### src/rtl/alu_pkg.sv
// Shared ALU definitions: flag bit positions, sequencer state encoding and default widths.
package alu_pkg;

    localparam int unsigned DEFAULT_DATA_W = 32;

    localparam logic [1:0] FLAG_N = 2'd3;
    localparam logic [1:0] FLAG_Z = 2'd2;
    localparam logic [1:0] FLAG_C = 2'd1;
    localparam logic [1:0] FLAG_V = 2'd0;

    typedef enum logic [1:0] {
        IDLE  = 2'd0,
        SHIFT = 2'd1,
        DONE  = 2'd2
    } state_e;

endpackage

### src/rtl/lsr_sequencer_lsr.sv
// Step-limited logical shift-right unit: shifts by at most 2^STEP_W-1 positions in one pass.
module lsr_sequencer_lsr #(
    parameter int unsigned STEP_W = 4,
    parameter int unsigned DATA_W = 32
) (
    input  logic [DATA_W-1:0] i_data,
    input  logic [STEP_W-1:0] i_amt,
    input  logic              i_s,
    output logic [DATA_W-1:0] o_result,
    output logic              o_c
);

    localparam int unsigned IDX_W = $clog2(DATA_W);

    logic [IDX_W-1:0] w_idx;

    always_comb begin
        o_result = i_data >> i_amt;
        w_idx    = IDX_W'(i_amt) - IDX_W'(1);
        // Carry is the last bit shifted out; only produced when flag setting is requested.
        o_c      = (i_s && (i_amt != '0)) ? i_data[w_idx] : 1'b0;
    end

endmodule

### src/rtl/lsr_sequencer.sv
// Multi-cycle logical shift-right controller: iterates the step-limited shifter and owns the
// architectural [N,Z,C,V] flag register.
module lsr_sequencer
    import alu_pkg::*;
#(
    parameter int unsigned DATA_W = DEFAULT_DATA_W,
    parameter int unsigned AMT_W  = 6,
    parameter int unsigned STEP_W = 4
) (
    input  logic              clk,
    input  logic              rst_n,
    input  logic              In_valid,
    output logic              In_ready,
    input  logic [DATA_W-1:0] In1,
    input  logic [AMT_W-1:0]  Amt,
    input  logic              S,
    output logic              Out_valid,
    input  logic              Out_ready,
    output logic [DATA_W-1:0] Result,
    output logic [3:0]        New_Flag,
    output logic              Busy
);

    localparam int unsigned STEP_MAX = (2 ** STEP_W) - 1;
    localparam int unsigned IDX_W    = $clog2(DATA_W);

    state_e            r_state;
    logic [DATA_W-1:0] r_acc;
    logic [AMT_W-1:0]  r_rem;
    logic              r_s;
    logic              r_c_tmp;
    logic [3:0]        r_flags;

    logic [STEP_W-1:0] w_step;
    logic [AMT_W-1:0]  w_rem_next;
    logic [IDX_W-1:0]  w_idx;
    logic              w_c_next;
    logic [DATA_W-1:0] w_shift;
    logic              w_unused_lsr_c;

    always_comb begin
        w_step     = (r_rem > AMT_W'(STEP_MAX)) ? STEP_W'(STEP_MAX) : r_rem[STEP_W-1:0];
        w_rem_next = r_rem - AMT_W'(w_step);
        w_idx      = IDX_W'(w_step) - IDX_W'(1);
        w_c_next   = r_acc[w_idx];
    end

    // Flag generation stays in the controller, so the shifter's own S input is tied low.
    lsr_sequencer_lsr #(
        .STEP_W (STEP_W),
        .DATA_W (DATA_W)
    ) u_lsr (
        .i_data   (r_acc),
        .i_amt    (w_step),
        .i_s      (1'b0),
        .o_result (w_shift),
        .o_c      (w_unused_lsr_c)
    );

    always_ff @(posedge clk or negedge rst_n) begin
        if (!rst_n) begin
            r_state <= IDLE;
            r_acc   <= '0;
            r_rem   <= '0;
            r_s     <= 1'b0;
            r_c_tmp <= 1'b0;
            r_flags <= 4'b0000;
        end else begin
            unique case (r_state)
                IDLE: begin
                    if (In_valid) begin
                        r_acc   <= In1;
                        r_rem   <= Amt;
                        r_s     <= S;
                        r_c_tmp <= r_flags[FLAG_C];
                        if (Amt == '0) begin
                            r_state <= DONE;
                            // Zero-length shift: C is kept, N and Z follow the operand.
                            if (S) begin
                                r_flags[FLAG_N] <= In1[DATA_W-1];
                                r_flags[FLAG_Z] <= (In1 == '0);
                            end
                        end else begin
                            r_state <= SHIFT;
                        end
                    end
                end
                SHIFT: begin
                    r_acc   <= w_shift;
                    r_c_tmp <= w_c_next;
                    r_rem   <= w_rem_next;
                    if (w_rem_next == '0) begin
                        r_state <= DONE;
                        if (r_s) begin
                            r_flags[FLAG_N] <= w_shift[DATA_W-1];
                            r_flags[FLAG_Z] <= (w_shift == '0);
                            r_flags[FLAG_C] <= w_c_next;
                        end
                    end
                end
                DONE: begin
                    if (Out_ready) begin
                        r_state <= IDLE;
                    end
                end
                default: begin
                    r_state <= IDLE;
                end
            endcase
        end
    end

    assign In_ready  = (r_state == IDLE);
    assign Out_valid = (r_state == DONE);
    assign Busy      = (r_state != IDLE);
    assign Result    = r_acc;
    assign New_Flag  = r_flags;

endmodule

### config.mk
export PLATFORM = asap7
export DESIGN_NAME = lsr_sequencer
export DESIGN_NICKNAME = d
export VERILOG_FILES = /design/src/rtl/alu_pkg.sv /design/src/rtl/lsr_sequencer_lsr.sv /design/src/rtl/lsr_sequencer.sv
export SDC_FILE = /design/constraint.sdc
export NUM_CORES = 1
export LEC_CHECK = 0
export ABC_AREA = 1
export BUFFER_PORTS_ARGS = -buffer_cell BUFx4_ASAP7_75t_R
export CORE_ASPECT_RATIO = 1.4
export CORE_MARGIN = 0.75
export CORE_UTILIZATION = 30
export CORNER = TC
export CTS_BUF_LIST = BUFx16f_ASAP7_75t_R
export DETAILED_ROUTE_END_ITERATION = 8
export PLACE_DENSITY = 0.49
export SYNTH_ARGS = -nofsm -noshare
export SYNTH_HDL_FRONTEND = slang
export SYNTH_SLANG_ARGS = --single-unit
### constraint.sdc
# times in ps, capacitances in fF
create_clock -name clk -period 500 [get_ports clk]
set_clock_uncertainty 10 [all_clocks]
set_input_delay 100 -clock clk [delete_from_list [all_inputs] [get_ports clk]]
set_output_delay 100 -clock clk [all_outputs]
set_load 0.5 [all_outputs]
==> impl_metrics.csv, run 1 <==
group,metric,value,unit
synth,ys_top_cells_by_count,"OAI21x1, AOI21x1, INVx1",
clock_tree,clkTransAtPathRegs,12,ps
die,die_area,337,um2
sta,finalMaxSlewViolations,0,
clock_tree,cts_tree,"done",
sta,finalSetupTns,0,ps
finish,syn_to_final_growth,16.4,%
clock_tree,cts_max_path_buffers,2,
global_routing,grt_overflow_total,0,
routing,drc,0,
setup_path,crit_required,526,ps
job,maxCapViolations,0,
clock_tree,cts-buffers-inserted,5,
routing,wl_per_cell,2.78,um
sta,fin_crit,460,ps
routing,dr.pass1.iters,4,
finish,fin_nets,889,
routing,viasPerCell,7.40,
die,core_area,280,um2
run_status,outcome,"complete, no violations",
synth,ys_seq_elements,44,
clock_tree,clkLatencyLatePin,43,ps
setup_path,critPathLaunchType,"flop",
setup_path,critPathMaxFanout,24,
finish,fin_util,35.3,%
synth,syn_area_per_cell,0.114,um2
global_routing,grt_max_degree,48,
synth,synth_flop_cell,"DFFASRHQNx1",
sta,worst_pin_slew,168,ps
synth,synth_cell_types,37,
synth,synth_area_leaders,"DFFASRHQNx1, OAI21x1, AOI21x1, NAND2x1, NOR2x1",
global_routing,grt_pass1_wl,4060,um
synth,synth_warnings,1,
die,initial_core_util,30.3,%
sta,setup_violations,0,
clock_tree,clockRootBuffer,"BUFx16f",
setup_path,cp-end-kind,"flop",
die,num_io_pins,82,
place,dp.final_hpwl,2170,um
synth,ys_async_sr_fraction,100,%
worst_hold_path,min_path_type,"reg -> reg",
sta,max_freq,2180,MHz
synth,synth_most_common_cell,"OAI21x1",
die,die_w,15.7,um
clock_tree,cts_setup_buffers,0,
finish,diodes,0,
sta,hold_violations,0,
clock_tree,holdBufCountCts,0,
routing,drtIter0Drc,81,
clock_tree,cts_num_sinks,44,
sta,rsz0062_at_grt,"false",
synth,syn_area,84.9,um2
synth,synth_top_cell_by_area,"DFFASRHQNx1",
routing,dr_total_vias,7347,
clock_tree,h-tree-depth,2,
synth,synthCells,745,
finish,drive_gt1_share,23.0,%
die,num_rows,73,
global_routing,grt_pass1_vias,6558,
setup_path,critPathArrivalTime,486,ps
synth,synth.top_cell.area_share,19.6,%
sta,period_share,91.9,%
clock_tree,cts_resized,0,
routing,ant_nets,0,
place,gp_congestion,0.594,
sta,whs,50.2,ps
setup_path,path_class,"reg -> reg",
place,port_buffers,80,
routing,wirelength,2770,um
global_routing,grtUsageTotal,10.0,%
die,die_h,21.4,um
synth,ys_seq_area_share,19.6,%
sta,maxSlewHeadroom,47.4,%
cells in the final DEF, fill, tap and decap left out, drive strengths merged:
master,instances
NAND3,11
OR4,4
OAI21,111
NAND2,82
OAI22,2
OA21,41
TIELO,1
INV,90
NOR3,2
AOI21,98
OR5,5
AOI22,1
BUF,106
OR3,19
AO32,3
AND2,22
AO21,29
AND4,9
AO221,1
TIEHI,44
XOR2,2
AO22,33
OA22,1
OA211,4
DFFASRHQN,44
NOR2,71
AND3,10
AOI211,1
final timing paths:
check                            startpoint     endpoint  slack [ps]  cells past startpoint
worst max-delay path               r_rem[1]  New_Flag[2]          40                     13
worst min-delay path            New_Flag[1]  New_Flag[1]          50                      1
worst max register to register     r_rem[1]  New_Flag[2]          40                     13
worst min register to register  New_Flag[1]  New_Flag[1]          50                      1
max in group asynchronous             rst_n   Result[19]         372                      1
min in group asynchronous             rst_n    Result[1]          62                      1
layer usage:
metal / vias to the layer above / GRT usage, % / wire [um]
M1: 2710 / - / -
M2: 4214 / 22.3 / 1030
M3: 375 / 22.3 / 1500
M4: 48 / 2.02 / 188
M5: 0 / 1.64 / 46
M6: 0 / 0 / 0
M7: - / 0 / 0
flip-flops by register name, summed over array words and instances, names as in the netlist:
signal and flops:
New_Flag 3, r_rem 6, r_s 1, r_state 2, Result 32
worst max-delay path: stages (launching register included):
cell         delay, ps
DFFASRHQNx1         76
INVx1               45
NOR2x2              27
INVx2               42
BUFx6f              49
OAI21x1             33
AOI21x1             27
OAI21x1             18
NAND2x1             25
NOR2x1              20
NAND3x1             18
NOR2x1              17
NAND2x1             17
AOI21x1             11
cells by family after synthesis:
family,synth area share [%]
AO/OA/AOI/OAI,43.7
other,0.103
AND/OR/NAND/NOR,26.4
buffers and inverters,9.73
flip-flops,19.6
XOR/XNOR,0.378
per-stage QoR:
stage,worst slack (ps),instances,instance area [um2]
4_1_cts,39.5,993,98.8
5_1_grt,20.7,993,98.8
6_report,40.4,993,98.8
3_3_place_gp,44.8,985,97.0
3_5_place_dp,42.2,985,97.0
2_1_floorplan,123,788,86.8
cell type report:
class	count	area (um2)
Sequential cell	44	16.7
Multi-Input combinational cell	562	59.9
Clock inverter	3	0.190
Timing Repair Buffer	101	10.3
Fill cell	1487	181
Clock buffer	5	1.60
Tap cell	146	4.26
Inverter	87	3.94
Tie cell	45	1.97
Power of run 1 is not shown: default switching activity piles up to over one toggle a cycle in this logic, so the estimate is an artifact.
==> inputs of run 2 (changes only) <==
- RECOVER_POWER: default -> 100
- REMOVE_ABC_BUFFERS: default -> 1
==> run 2 against run 1 <==
  * Die area stayed put
  * Final cell count stayed put
  * Wire length down 3.0%
  * Critical path depth rose by 1
  * First-iteration DRC count up 28%
  * Core utilization fell by 0.057 points
  * Sequential cell count is the same
  * Register-to-register slack got worse by 3 ps
  * Largest cell class unchanged
==> impl_metrics.csv, run 2 (synthesis gave the netlist of run 1 again) <==
group,metric,value,unit
clock_tree,clkTransAtPathRegs,12,ps
finish,largest_reg_flops,32,
setup_path,crit_path_top_delay_cell,"DFFASRHQNx1",
run_status,outcome,"complete, no violations",
setup_path,crit_buf_inv,2,
global_routing,grt_pass1_wl,3900,um
sta,setup_violations,0,
finish,mostFrequentLayoutCell,"OAI21x1",
finish,fin_nets,889,
clock_tree,cts_num_sinks,44,
clock_tree,h-tree-depth,2,
setup_path,cp_slowest_stage_delay,68,ps
setup_path,critPathLaunchType,"flop",
setup_path,critPathArrivalTime,477,ps
clock_tree,cts_setup_buffers,0,
clock_tree,cts_max_path_buffers,2,
sta,max_freq,2160,MHz
die,die_area,337,um2
setup_path,worst-r2r-setup-slack,38,ps
global_routing,grt_overflow_total,0,
sta,maxSlewHeadroom,20.6,%
routing,wl_per_cell,2.70,um
die,core_area,280,um2
finish,fin_area,98.7,um2
routing,wirelength,2680,um
setup_path,crit_family,"simple AND/OR/NAND/NOR gates",
place,place_area,97.1,um2
setup_path,crit_path_cell_trace,"NAND2x2 > NOR2x2 > BUFx6f > NAND2x1 > INVx1 > OAI21x1 > AOI21x1 > OAI21x1 > NAND2x1 > NOR2x1 > NAND3x1 > NOR2x1 > NAND2x1 > AOI21x1",
routing,drtIter0Drc,104,
setup_path,cp-end-kind,"flop",
die,die_w,15.7,um
sta,worst_pin_slew,254,ps
routing,drc,0,
clock_tree,clkLatencyLatePin,43,ps
routing,dr_total_vias,7196,
finish,syn_to_final_growth,16.2,%
place,dp.final_hpwl,2110,um
job,maxCapViolations,0,
die,die_h,21.4,um
sta,finalMaxSlewViolations,0,
clock_tree,cts_resized,0,
place,gp_congestion,0.595,
setup_path,crit_required,515,ps
place,port_buffers,80,
routing,dr.pass1.iters,3,
clock_tree,cts_tree,"done",
global_routing,grt_max_degree,58,
die,num_io_pins,82,
sta,rsz0062_at_grt,"false",
clock_tree,holdBufCountCts,0,
die,initial_core_util,30.3,%
clock_tree,cts-buffers-inserted,5,
die,num_rows,73,
finish,drive_gt1_share,22.8,%
sta,fin_crit,462,ps
global_routing,grtUsageTotal,9.70,%
global_routing,grt_pass1_vias,6604,
setup_path,crit_top_cell,"NAND2x1",
finish,diodes,0,
clock_tree,clockRootBuffer,"BUFx16f",
routing,ant_nets,0,
setup_path,path_class,"reg -> reg",
sta,period_share,92.5,%
worst_hold_path,min_path_type,"reg -> reg",
finish,final_cell_mix,"OAI21x1, AOI21x1, INVx1, NAND2x1, BUFx4",
sta,hold_violations,0,
routing,viasPerCell,7.25,
setup_path,critPathMaxFanout,57,
sta,whs,48.4,ps
## run 2: path summary, 6_finish.rpt
check,start,end,depth (start not counted)
worst max-delay path,r_rem[4],New_Flag[2],14
worst min-delay path,New_Flag[1],New_Flag[1],1
worst max register to register,r_rem[4],New_Flag[2],14
worst min register to register,New_Flag[1],New_Flag[1],1
max in group asynchronous,rst_n,Result[5],1
min in group asynchronous,rst_n,Result[27],1
## run 2: layout make-up
cell class | count | area, um2
clock buffer | 5 | 1.60
clock inverter | 3 | 0.219
fill | 1518 | 181
inverter | 87 | 3.92
multi-input combinational | 562 | 59.8
sequential | 44 | 16.7
tap | 146 | 4.26
tie | 45 | 1.97
timing repair buffer | 101 | 10.2
## run 2: per-layer routing
metal / track usage (%) / vias up / wire (um)
M7: 0 / - / 0
M6: 0 / 0 / 0
M5: 2.15 / 0 / 73
M4: 1.46 / 67 / 133
M3: 23.1 / 289 / 1530
M2: 19.6 / 4130 / 946
M1: - / 2710 / -
## run 2: per-stage QoR
step / TNS, ps / util [%] / worst slack, ps / cells
4_1_cts: 0 / 35.3 / 49.1 / 993
5_1_grt: 0 / 35.2 / 21.6 / 993
6_report: 0 / 35.2 / 37.7 / 993
2_1_floorplan: -4901 / - / -195 / 738
3_3_place_gp: 0 / 34.7 / 50.4 / 985
3_5_place_dp: 0 / 34.7 / 47.8 / 985
Power of run 2 is left out for the same reason.
==> inputs of run 3 (changes only) <==
- clock period: 500 -> 590 ps (I/O delays scaled with it)
==> run 3 against run 2 <==
  * Global-route usage about the same
  * Core utilization is 0.18 points lower
  * Worst hold slack better by 4.2 ps
  * Critical path depth down 1
  * Worst setup slack gained 26 ps
  * Die area unchanged
  * Maximum frequency shrank 12%
  * Critical path type unchanged
==> impl_metrics.csv, run 3 (synthesis gave the netlist of run 1 again) <==
group,metric,value,unit
routing,wl_m3,1510,um
finish,syn_to_final_growth,15.6,%
sta,maxSlewHeadroom,12.9,%
setup_path,crit_path_cell_trace,"NAND2x2 > BUFx3 > NOR2x1 > INVx3 > OAI21x1 > AOI21x1 > NOR2x1 > NAND2x1 > NOR2x1 > NAND2x1 > NOR2x1 > NAND2x1 > AOI21x1",
routing,wirelength,2680,um
finish,fin_nets,885,
sta,fin_crit,526,ps
place,port_buffers,80,
die,die_w,15.7,um
sta,period_share,89.2,%
die,num_io_pins,82,
setup_path,crit_buf_inv,2,
setup_path,cp-startpoint,"r_rem[5]",
clock_tree,holdBufCountCts,0,
finish,fin_area,98.2,um2
sta,setup_violations,0,
clock_tree,cts_num_sinks,44,
setup_path,crit_top_cell,"NOR2x1",
sta,whs,52.6,ps
setup_path,critPathArrivalTime,554,ps
setup_path,critPathMaxFanout,34,
routing,dr.pass1.iters,4,
clock_tree,cts_max_path_buffers,2,
clock_tree,clkTransAtPathRegs,13,ps
die,initial_core_util,30.3,%
clock_tree,cts_setup_buffers,0,
finish,drive_gt1_share,22.3,%
finish,fill_cells,1458,
routing,wl_per_cell,2.71,um
routing,m2_length,970,um
setup_path,path_class,"reg -> reg",
clock_tree,cts_resized,0,
sta,worst_pin_slew,279,ps
clock_tree,cts_tree,"done",
sta,hold_violations,0,
finish,multi_input_area,59.8,um2
finish,diodes,0,
clock_tree,cts-buffers-inserted,5,
worst_hold_path,hp-start,"New_Flag[1]",
routing,routed-wl-m4,105,um
place,gp_congestion,0.607,
global_routing,grt_pass1_wl,3920,um
global_routing,grt_max_degree,48,
setup_path,critPathLaunchType,"flop",
sta,setup_ws,63.9,ps
run_status,outcome,"complete, no violations",
job,maxCapViolations,0,
routing,viasPerCell,7.24,
routing,dr_total_vias,7149,
place,place_area,96.6,um2
die,core_area,280,um2
global_routing,grt_pass1_vias,6681,
sta,max_freq,1900,MHz
routing,ant_nets,0,
setup_path,crit_required,618,ps
finish,largest_reg_flops,32,
worst_hold_path,min_path_type,"reg -> reg",
routing,dr.max_layer_used,"M5",
die,die_area,337,um2
setup_path,crit_family,"simple AND/OR/NAND/NOR gates",
sta,finalMaxSlewViolations,0,
clock_tree,clockRootBuffer,"BUFx16f",
clock_tree,h-tree-depth,2,
global_routing,grtUsageTotal,9.70,%
finish,mostFrequentLayoutCell,"OAI21x1",
global_routing,grt_overflow_total,0,
setup_path,cp-end-kind,"flop",
clock_tree,clkLatencyLatePin,43,ps
routing,drc,0,
finish,seq_area,16.7,um2
die,num_rows,73,
setup_path,rr_startpoint,"r_rem[5]",
setup_path,crit_path_top_delay_cell,"INVx3",
finish,final_cell_mix,"OAI21x1, AOI21x1, INVx1, NAND2x1, BUFx4",
finish,fin_cells,988,
routing,drtIter0Drc,85,
die,die_h,21.4,um
place,dp.final_hpwl,2120,um
sta,rsz0062_at_grt,"false",
place,dp_cells,981,
place,pre_cts_slack,103,ps
setup_path,cp_slowest_stage_delay,98,ps
## run 3: metal layers
metal | vias up | GRT usage, %
M1 | 2701 | -
M5 | 0 | 2.51
M3 | 271 | 22.6
M2 | 4103 | 20.0
M6 | 0 | 0
M4 | 74 | 1.32
M7 | - | 0
## run 3: cell type report
cell class / instances / share of cell area [%]
clock buffers: 5 / 1.63
well taps: 146 / 4.34
clock inverters: 2 / 0.149
tie cells: 45 / 2.01
multi-input cells: 562 / 61.0
inverters: 87 / 4.00
flip-flops and latches: 44 / 17.0
repair buffers: 97 / 9.92
## run 3: metrics by stage
stage | utilization (%) | setup TNS [ps]
after global placement | 34.5 | 0
after CTS | 35.1 | 0
after floorplan | - | -2040
after detailed placement | 34.5 | 0
final | 35.1 | 0
after global routing | 35.1 | 0
## run 3: worst register-to-register path, delay by kind of cell (launching register included)
| kind | cells | stage delay [ps] |
|---|---|---|
| AND/OR/NAND/NOR | 8 | 219 |
| buffers and inverters | 2 | 145 |
| flip-flops | 1 | 70 |
| AO/OA/AOI/OAI | 3 | 77 |
## run 3: final timing paths
kind | to | cells past startpoint | slack, ps
max | New_Flag[2] | 13 | 64
min | New_Flag[1] | 1 | 53
max reg2reg | New_Flag[2] | 13 | 64
min reg2reg | New_Flag[1] | 1 | 53
max in group asynchronous | Result[4] | 1 | 409
min in group asynchronous | Result[28] | 1 | 99
Power of run 3 is left out for the same reason.
